### src/rtl/seq_detect_param_pkg.sv
// Shared constants and width helper for the programmable serial pattern detector.
// Defaults describe the reset configuration: detect 0110 with overlap.
package seq_detect_pkg;

   localparam int PAT_W = 8;
   localparam int CNT_W = 16;

   function automatic int len_w(input int pat_w);
      return $clog2(pat_w + 1);
   endfunction

   localparam int LEN_W = $clog2(PAT_W + 1);

   localparam logic [PAT_W-1:0] RST_PAT = 8'b0000_0110;
   localparam int               RST_LEN = 4;
   localparam bit               RST_OVL = 1'b1;

endpackage

### src/rtl/seq_detect_param_if.sv
// Serial data, configuration and result signals of the pattern detector.
// The master side drives bits and config; the slave side is the detector.
interface seq_detect_param_if #(
   parameter int PAT_W = seq_detect_pkg::PAT_W,
   parameter int CNT_W = seq_detect_pkg::CNT_W
);
   localparam int LEN_W = seq_detect_pkg::len_w(PAT_W);

   logic             en;
   logic             x;
   logic             cfg_load;
   logic [PAT_W-1:0] cfg_pat;
   logic [LEN_W-1:0] cfg_len;
   logic             cfg_ovl;
   logic             cnt_clr;
   logic             z;
   logic [CNT_W-1:0] match_count;
   logic             cnt_sat;

   modport master (
      output en, x, cfg_load, cfg_pat, cfg_len, cfg_ovl, cnt_clr,
      input  z, match_count, cnt_sat
   );

   modport slave (
      input  en, x, cfg_load, cfg_pat, cfg_len, cfg_ovl, cnt_clr,
      output z, match_count, cnt_sat
   );

endinterface

### src/rtl/seq_detect_param_sat_counter.sv
// Saturating up-counter with synchronous clear and a registered all-ones flag.
// A clear coinciding with an increment leaves the count at 1.
module sat_counter #(
   parameter int W = 16
) (
   input  logic         clk,
   input  logic         reset,
   input  logic         inc,
   input  logic         clr,
   output logic [W-1:0] count,
   output logic         sat
);

   logic [W-1:0] count_n;

   always_comb begin
      count_n = count;
      if (clr) begin
         count_n = inc ? W'(1) : '0;
      end else if (inc && !(&count)) begin
         count_n = count + W'(1);
      end
   end

   // sat is derived from the next value so it lines up with count
   always_ff @(posedge clk or negedge reset) begin
      if (!reset) begin
         count <= '0;
         sat   <= 1'b0;
      end else begin
         count <= count_n;
         sat   <= &count_n;
      end
   end

endmodule

### src/rtl/seq_detect_param.sv
// Runtime-programmable serial pattern detector with registered match pulse,
// overlap/non-overlap selection and a saturating match counter.
module seq_detect_param #(
   parameter int               PAT_W   = seq_detect_pkg::PAT_W,
   parameter int               CNT_W   = seq_detect_pkg::CNT_W,
   parameter logic [PAT_W-1:0] RST_PAT = PAT_W'(seq_detect_pkg::RST_PAT),
   parameter int               RST_LEN = seq_detect_pkg::RST_LEN,
   parameter bit               RST_OVL = seq_detect_pkg::RST_OVL
) (
   input logic               clk,
   input logic               reset,
   seq_detect_param_if.slave bus
);

   localparam int               LEN_W    = seq_detect_pkg::len_w(PAT_W);
   localparam logic [LEN_W-1:0] LEN_MAX  = LEN_W'(PAT_W);
   localparam logic [LEN_W-1:0] LEN_INIT = LEN_W'((RST_LEN > PAT_W) ? PAT_W : RST_LEN);

   logic [PAT_W-1:0] hist;
   logic [PAT_W-1:0] hist_n;
   logic [PAT_W-1:0] pat_q;
   logic [PAT_W-1:0] mask;
   logic [LEN_W-1:0] fill;
   logic [LEN_W-1:0] fill_n;
   logic [LEN_W-1:0] len_q;
   logic [LEN_W-1:0] len_ld;
   logic             ovl_q;
   logic             match;
   logic             z_q;

   always_comb begin
      hist_n = {hist[PAT_W-2:0], bus.x};
      fill_n = (fill == LEN_MAX) ? fill : fill + LEN_W'(1);
      mask   = '0;
      for (int i = 0; i < PAT_W; i++) begin
         mask[i] = (LEN_W'(i) < len_q);
      end
      // a zero length leaves the mask empty but is still excluded explicitly
      match  = bus.en && !bus.cfg_load && (len_q != '0) && (fill_n >= len_q) &&
               (((hist_n ^ pat_q) & mask) == '0);
      len_ld = (bus.cfg_len > LEN_MAX) ? LEN_MAX : bus.cfg_len;
   end

   always_ff @(posedge clk or negedge reset) begin
      if (!reset) begin
         hist  <= '0;
         fill  <= '0;
         z_q   <= 1'b0;
         pat_q <= RST_PAT;
         len_q <= LEN_INIT;
         ovl_q <= RST_OVL;
      end else if (bus.cfg_load) begin
         hist  <= '0;
         fill  <= '0;
         z_q   <= 1'b0;
         pat_q <= bus.cfg_pat;
         len_q <= len_ld;
         ovl_q <= bus.cfg_ovl;
      end else begin
         z_q <= match;
         if (bus.en) begin
            hist <= hist_n;
            fill <= (match && !ovl_q) ? '0 : fill_n;
         end
      end
   end

   assign bus.z = z_q;

   sat_counter #(.W(CNT_W)) u_cnt (
      .clk   (clk),
      .reset (reset),
      .inc   (match),
      .clr   (bus.cnt_clr),
      .count (bus.match_count),
      .sat   (bus.cnt_sat)
   );

endmodule
### src/flat_wrapper.sv
// flat-port wrapper written by rule: the top's interface ports become plain ports
module seq_detect_param_flat 
#(
   parameter int               PAT_W   = seq_detect_pkg::PAT_W,
   parameter int               CNT_W   = seq_detect_pkg::CNT_W,
   parameter logic [PAT_W-1:0] RST_PAT = PAT_W'(seq_detect_pkg::RST_PAT),
   parameter int               RST_LEN = seq_detect_pkg::RST_LEN,
   parameter bit               RST_OVL = seq_detect_pkg::RST_OVL
)
  (clk, reset, bus_en, bus_x, bus_cfg_load, bus_cfg_pat, bus_cfg_len, bus_cfg_ovl, bus_cnt_clr, bus_z, bus_match_count, bus_cnt_sat);
  seq_detect_param_if #(.PAT_W(PAT_W), .CNT_W(CNT_W)) bus_i ();
  input logic clk;
  input logic reset;
  input wire logic [$bits(bus_i.en)-1:0] bus_en;
  input wire logic [$bits(bus_i.x)-1:0] bus_x;
  input wire logic [$bits(bus_i.cfg_load)-1:0] bus_cfg_load;
  input wire logic [$bits(bus_i.cfg_pat)-1:0] bus_cfg_pat;
  input wire logic [$bits(bus_i.cfg_len)-1:0] bus_cfg_len;
  input wire logic [$bits(bus_i.cfg_ovl)-1:0] bus_cfg_ovl;
  input wire logic [$bits(bus_i.cnt_clr)-1:0] bus_cnt_clr;
  output wire logic [$bits(bus_i.z)-1:0] bus_z;
  output wire logic [$bits(bus_i.match_count)-1:0] bus_match_count;
  output wire logic [$bits(bus_i.cnt_sat)-1:0] bus_cnt_sat;
  assign bus_i.en = bus_en;
  assign bus_i.x = bus_x;
  assign bus_i.cfg_load = bus_cfg_load;
  assign bus_i.cfg_pat = bus_cfg_pat;
  assign bus_i.cfg_len = bus_cfg_len;
  assign bus_i.cfg_ovl = bus_cfg_ovl;
  assign bus_i.cnt_clr = bus_cnt_clr;
  assign bus_z = bus_i.z;
  assign bus_match_count = bus_i.match_count;
  assign bus_cnt_sat = bus_i.cnt_sat;
  seq_detect_param #(.PAT_W(PAT_W), .CNT_W(CNT_W), .RST_PAT(RST_PAT), .RST_LEN(RST_LEN), .RST_OVL(RST_OVL)) u_core (.clk(clk), .reset(reset), .bus(bus_i));
endmodule
### config.mk
export PLATFORM = ihp-sg13g2
export DESIGN_NAME = seq_detect_param_flat
export DESIGN_NICKNAME = d
export VERILOG_FILES = /design/src/rtl/seq_detect_param_pkg.sv /design/src/rtl/seq_detect_param_if.sv /design/src/rtl/seq_detect_param_sat_counter.sv /design/src/rtl/seq_detect_param.sv /design/src/flat_wrapper.sv
export SDC_FILE = /design/constraint.sdc
export NUM_CORES = 1
export LEC_CHECK = 0
export BUFFER_PORTS_ARGS = -buffer_cell sg13g2_buf_4
export CORE_MARGIN = 20
export CORE_UTILIZATION = 60
export DETAILED_ROUTE_END_ITERATION = 10
export PLACE_DENSITY_LB_ADDON = 0.05
export SLEW_MARGIN = 20
export SYNTH_ARGS = -nofsm -noshare
export SYNTH_HDL_FRONTEND = slang
export SYNTH_SLANG_ARGS = --single-unit
### constraint.sdc
create_clock -name clk -period 2.8 [get_ports clk]
set_input_delay 0.28 -clock clk [delete_from_list [all_inputs] [get_ports clk]]
set_output_delay 0.28 -clock clk [all_outputs]
set_load 0.05 [all_outputs]
==> impl_metrics.tcl, run 1 <==
set metrics [dict create \
    status "complete, no violations" \
    die_x_um 122.4 \
    path_class "reg -> reg" \
    dr.max_layer_used "Metal4" \
    cp_slowest_stage_delay_ns 0.34 \
    synth_mux_area_share_pct 6.732 \
    ioPinCount 37 \
    swShare_pct 16.17 \
    ctsResizeCount 0 \
    drv_fanout 0 \
    clk_path_buf_depth 2 \
    placed_area_mm2 0.004567 \
    grt_use_total_pct 6.620 \
    first_iter_violations 106 \
    start_util_pct 62.46 \
    yosysTopAreaCell "dfrbpq_1" \
    synth_xor_area_share_pct 5.350 \
    slew_headroom_pct 83.62 \
    yosysSeqAreaShare_pct 50.56 \
    antenna_found_initial 0 \
    postLayoutCoreUtil_pct 72.60 \
    ctsHtreeMaxLevel 3 \
    diodes 0 \
    tapCellCount 0 \
    critPathLaunchType "flop" \
    dp_hpwl_um 5033 \
    synth-simple-area-share_pct 20.38 \
    p_leak_nw 140.1 \
    crit_fanout 8 \
    grt_overflow 0 \
    internal_power_w 0.0009973 \
    metal4_length_um 95 \
    insertion_delay_ns 0.23 \
    cts_tree "done" \
    synth_ff_type "dfrbpq_1" \
    crit_slowest_cell "or4_1" \
    syn_to_final_growth_pct 16.23 \
    synth_common_cells "dfrbpq_1, a21oi_1, nand2_1, nor2_1, inv_1" \
    synth_warnings 1 \
    grt_pass1_vias 1874 \
    grt_pass1_wl_um 10830 \
    drv_slew 0 \
    fin_crit_sh_pct 65.00 \
    cp.arrival_ns 1.92 \
    vias_per_cell 6.003 \
    setup_viol_count_final 0 \
    ir_worst_vdd_mv 4.735 \
    cts-root-buf "buf_4" \
    grt_max_degree 9 \
    fin_crit_ns 1.820 \
    wl_metal3_um 2758 \
    setup_tns_ns 0 \
    drt_first_pass_iters 4 \
    nets 309 \
    tightest_slew_ns 0.4107 \
    fmax_mhz 549.5 \
    crit_family "simple AND/OR/NAND/NOR gates" \
    wl_metal2_um 3645 \
    power.switching_w 0.0001924 \
    syn_inst 238 \
    core_mm2 0.006516 \
    final_cell_area_mm2 0.004730 \
    row_count 21 \
    cp_cell_sequence "nor2b_1, mux2_1, nor4_1, o21ai_1, or4_1, or3_1, a21oi_1" \
    worstSetupEndpointType "flop" \
    vias 1765 \
    rsz0062_at_grt "false" \
    routedWlPerCell_um 22.11 \
    synth.avg_cell_area_um2 17.10 \
    port_buffers 36 \
    clock_power_share_pct 21.8 \
    seqPwrFrac_pct 70.9 \
    cp.required_ns 2.90 \
    hp-class "in -> reg" \
    rrSetupSlack_ns 0.98 \
    cts_setup_buffers 0 \
    gp_congestion 0.4734 \
    syn_nets 257 \
    crit_buf_inv 0 \
    combPwrFrac_pct 7.3 \
    postRouteAntennaNets 0 \
    synth_compound_area_share_pct 11.50 \
    cts_made_buffers 9 \
    synth_top_area_share_pct 50.56 \
    wirelength_um 6499 \
    path_clk_slew_ns 0.05 \
    maxCapViolCount 0 \
    hold_viol 0 \
    cts_sinks 42 \
    die_area_mm2 0.01497 \
    ys_ff_latch 42 \
    n_fill_cell 297 \
    drc 0 \
    final.setup_skew_ns 0.006279 \
    synthDistinctLibCells 35 \
    hold_buffers 0 \
    synth_comb_area_leader "simple AND/OR/NAND/NOR gates" \
    cellPowerDensity_mw_per_mm2 251.6 \
    synthTopCellsByArea "dfrbpq_1, mux2_1, a21oi_1, nand2_1, nor2_1" \
    yosysMostFrequentCell "dfrbpq_1" \
    die_h_um 122.4 \
    drive_gt1_share_pct 17.35 \
    synthesis.area_mm2 0.004070 \
]
through the flow:
step                      cells  worst slack (ns)  power [W]  hold WS [ns]
after detailed placement    279             1.020  0.0009400        0.3097
after global routing        294            0.7350   0.001232        0.1674
after CTS                   294            0.9859   0.001197        0.1844
after global placement      279             1.064  0.0009383        0.2999
after floorplan             238             1.293  0.0009074        0.2876
final                       294            0.9801   0.001190        0.1908
cells in the final DEF, fill, tap and decap left out, drive strengths merged, types with 7 or more instances in the layout:
master  instances
o21ai          11
dfrbpq         42
xnor2           8
nand3           7
a21oi          27
mux2           15
xor2            7
nand2          26
nor3            8
inv            21
buf            61
nor2           17
kinds of logic after synthesis:
| family | count (synthesis) |
|---|---|
| muxes | 15 |
| AOI/OAI and AO/OA | 48 |
| DFF | 42 |
| xor gates and xnor gates | 15 |
| buffers and inverters | 26 |
| and+or+nand+nor | 92 |
worst reg2reg max path: cells and delay by family, from the launching register on:
family,cells,stage delay (ns)
flip-flops,1,0.24
multiplexers,1,0.20
AO/OA/AOI/OAI,2,0.37
AND/OR/NAND/NOR,4,0.88
power by group through the flow:
stage	sequential, W	combinational (W)	clock, W
global route	0.000844	0.0000967	0.000290
CTS	0.000843	0.0000871	0.000267
floorplan	0.000851	0.0000566	0
global placement	0.000853	0.0000850	0
detailed placement	0.000853	0.0000866	0
finish	0.000843	0.0000867	0.000260
state kept, by name (all words and copies together), names as in the netlist:
| name | flops |
|---|---|
| u_core.pat_q | 8 |
| u_core.fill | 4 |
| u_core.hist | 7 |
| u_core.ovl_q | 1 |
| u_core.bus.z | 1 |
| u_core.u_cnt.count | 16 |
| u_core.u_cnt.sat | 1 |
| u_core.len_q | 4 |
final timing paths:
path,start,endpoint,cells after the start
worst min-delay path,bus_cfg_pat[2],u_core.pat_q[2],2
max in group asynchronous,reset,u_core.u_cnt.count[9],3
worst max-delay path,u_core.len_q[3],u_core.u_cnt.count[10],7
worst max register to register,u_core.len_q[3],u_core.u_cnt.count[10],7
worst min register to register,u_core.hist[6],u_core.hist[6],2
min in group asynchronous,reset,u_core.pat_q[1],2
layout make-up:
cell class	instances	area (um^2)	share of cell area, %
sequential	42	2058	43.50
multi-input combinational	170	1789	37.82
timing repair buffer	52	638.7	13.50
clock buffer	9	130.6	2.762
inverter	15	81.65	1.726
clock inverter	6	32.66	0.6904
per-layer routing:
layer / vias to the layer above / global-route usage [%]
Metal1: 957 / -
Metal2: 782 / 17.27
Metal3: 26 / 10.09
Metal4: 0 / 0
Metal5: - / 0
Note: power is estimated with default switching activity, not from simulation.
==> inputs of run 2 (changes only) <==
ABC_AREA = 1   (was default)
CORE_UTILIZATION = 57   (was 60)
clock period = 1.8 ns   (was 2.8 ns; I/O delays follow)
==> impl_metrics.tcl, run 2 <==
set metrics [dict create \
    synth_common_cells "nand2_1, dfrbpq_1, inv_1, nor2_1, nand3_1" \
    gp_congestion 0.5131 \
    wl_metal3_um 3552 \
    antenna_found_initial 0 \
    final_cell_mix "nand2_1, buf_4, inv_1" \
    core_mm2 0.006668 \
    synth_xor_area_share_pct 2.490 \
    path_clk_slew_ns 0.04 \
    insertion_delay_ns 0.22 \
    clk_path_buf_depth 2 \
    hp-class "in -> reg" \
    postRouteAntennaNets 0 \
    synth_top_area_share_pct 50.42 \
    wl_metal2_um 3682 \
    die_x_um 124.6 \
    die_h_um 124.6 \
    nets 372 \
    critPathLaunchType "flop" \
    drv_slew 0 \
    synth.avg_cell_area_um2 14.78 \
    routedWlPerCell_um 20.73 \
    ioPinCount 37 \
    drt_first_pass_iters 4 \
    yosysMostFrequentCell "nand2_1" \
    fin_crit_sh_pct 97.18 \
    grt_overflow 0 \
    drive_gt1_share_pct 24.93 \
    synth_compound_area_share_pct 7.113 \
    rsz0062_at_grt "true" \
    n_fill_cell 321 \
    ctsHtreeMaxLevel 3 \
    syn_inst 276 \
    tapCellCount 0 \
    yosysSeqAreaShare_pct 50.42 \
    syn_nets 295 \
    vias_per_cell 5.529 \
    ys_ff_latch 42 \
    path_class "reg -> reg" \
    wirelength_um 7402 \
    area.sequential_mm2 0.002068 \
    placed_area_mm2 0.004688 \
    p_total_w 0.001854 \
    yosysTopAreaCell "dfrbpq_1" \
    grt_max_degree 9 \
    final_common_cell "nand2_1" \
    metal4_length_um 167 \
    first_iter_violations 105 \
    dp_hpwl_um 5844 \
    drc 0 \
    cp.required_ns 1.91 \
    final.setup_skew_ns 0.005196 \
    hold_viol 0 \
    cts_sinks 42 \
    cts_made_buffers 9 \
    die_area_mm2 0.01553 \
    tightest_slew_ns 0.2300 \
    dpl_worst_slack_ns -0.03435 \
    fin_crit_ns 1.749 \
    port_buffers 36 \
    row_count 21 \
    ir_worst_vdd_mv 5.394 \
    start_util_pct 61.20 \
    cts-root-buf "buf_4" \
    synthTopCellsByArea "dfrbpq_1, nand2_1, nor2_1, inv_1, nand3_1" \
    status "complete, no violations" \
    cts_tree "done" \
    slew_headroom_pct 90.83 \
    top_regs "u_core.u_cnt.count x16, u_core.pat_q x8, u_core.hist x7" \
    syn_to_final_growth_pct 23.21 \
    worstSetupEndpointType "flop" \
    top_register "u_core.u_cnt.count" \
    cellPowerDensity_mw_per_mm2 368.7 \
    grt_use_total_pct 6.674 \
    fin_cells 357 \
    maxCapViolCount 0 \
    post-place-cells 329 \
    synth_warnings 1 \
    synth_ff_type "dfrbpq_1" \
    grt_pass1_wl_um 11760 \
    synth_comb_area_leader "simple AND/OR/NAND/NOR gates" \
    multiInputGateArea_mm2 0.001774 \
    hold-worst-slack_ns 0.09675 \
    final_cell_area_mm2 0.005028 \
    synthesis.area_mm2 0.004081 \
    synth-simple-area-share_pct 30.33 \
    fmax_mhz 571.7 \
    worst_slack_ns 0.05072 \
    diodes 0 \
    vias 1974 \
    crit_fanout 4 \
    cp.arrival_ns 1.86 \
    drv_fanout 0 \
    largest_reg_flops 16 \
    synthDistinctLibCells 25 \
    setup_viol_count_final 0 \
    grt_pass1_vias 1983 \
    p_leak_nw 129.3 \
    synth_mux_area_share_pct 2.223 \
]
-- run 2: per-stage QoR --
step / utilization, % / setup TNS (ns)
2_1_floorplan: - / 0
3_3_place_gp: 70.31 / 0
3_5_place_dp: 70.31 / -0.03435
4_1_cts: 72.93 / 0
5_1_grt: 75.40 / -0.1664
6_report: 75.40 / 0
-- run 2: path summary, 6_finish.rpt --
| kind | to | slack, ns | depth (start not counted) | start |
|---|---|---|---|---|
| setup / recovery | u_core.u_cnt.count[13] | 0.05 | 15 | u_core.len_q[3] |
| max in group asynchronous | u_core.pat_q[6] | 1.10 | 3 | reset |
| min in group asynchronous | u_core.u_cnt.count[10] | 0.17 | 1 | reset |
| hold / removal | u_core.pat_q[1] | 0.1 | 2 | bus_cfg_pat[1] |
| setup reg to reg | u_core.u_cnt.count[13] | 0.05 | 15 | u_core.len_q[3] |
| hold reg to reg | u_core.hist[6] | 0.31 | 2 | u_core.hist[6] |
-- run 2: logic make-up (layout without fill, tap and decap cells) --
| group | Yosys count | after routing |
|---|---|---|
| compound gates | 31 | 31 |
| simple gates | 146 | 146 |
| xor+xnor | 7 | 7 |
| buf+inv | 45 | 126 |
| flops | 42 | 42 |
| mux | 5 | 5 |
-- run 2: critical path: stages, from the launching register on --
cell and delay (ns):
dfrbpq_1 0.19, inv_2 0.04, nand2_2 0.09, o21ai_1 0.12
nand3_1 0.12, nor2_2 0.07, nand2_2 0.08, nor3_2 0.12
buf_2 0.11, nand4_1 0.12, nor3_2 0.14, nand3_1 0.10
nand2b_1 0.06, nand3_1 0.13, buf_1 0.11, inv_1 0.03
-- run 2: cell type report --
class	instances	area share [%]
Clock inverter	6	0.6496
Sequential cell	42	41.14
Clock buffer	9	2.598
Inverter	42	4.872
Timing Repair Buffer	69	15.45
Multi-Input combinational cell	189	35.29
-- run 2: layer usage --
metal / vias to the layer above / track usage (%) / part of all wire, %
Metal5: - / 0 / 0
Metal2: 858 / 15.44 / 50
Metal4: 0 / 0 / 2.3
Metal3: 42 / 11.68 / 48
Metal1: 1074 / - / -
-- run 2: what timing repair did --
action,CTS,global route
gates cloned,0,0
resized for setup,1,24
hold buffers,0,0
endpoints found under the setup margin,1,3
setup buffers,1,12
pin swaps,1,14
-- run 2: power breakdown --
group / internal (W) / total (W) / switching (W)
Combinational: 0.0000639 / 0.000141 / 0.0000769
Clock: 0.000194 / 0.000405 / 0.000211
Sequential: 0.00129 / 0.00131 / 0.0000180
Total: 0.00155 / 0.00185 / 0.000306
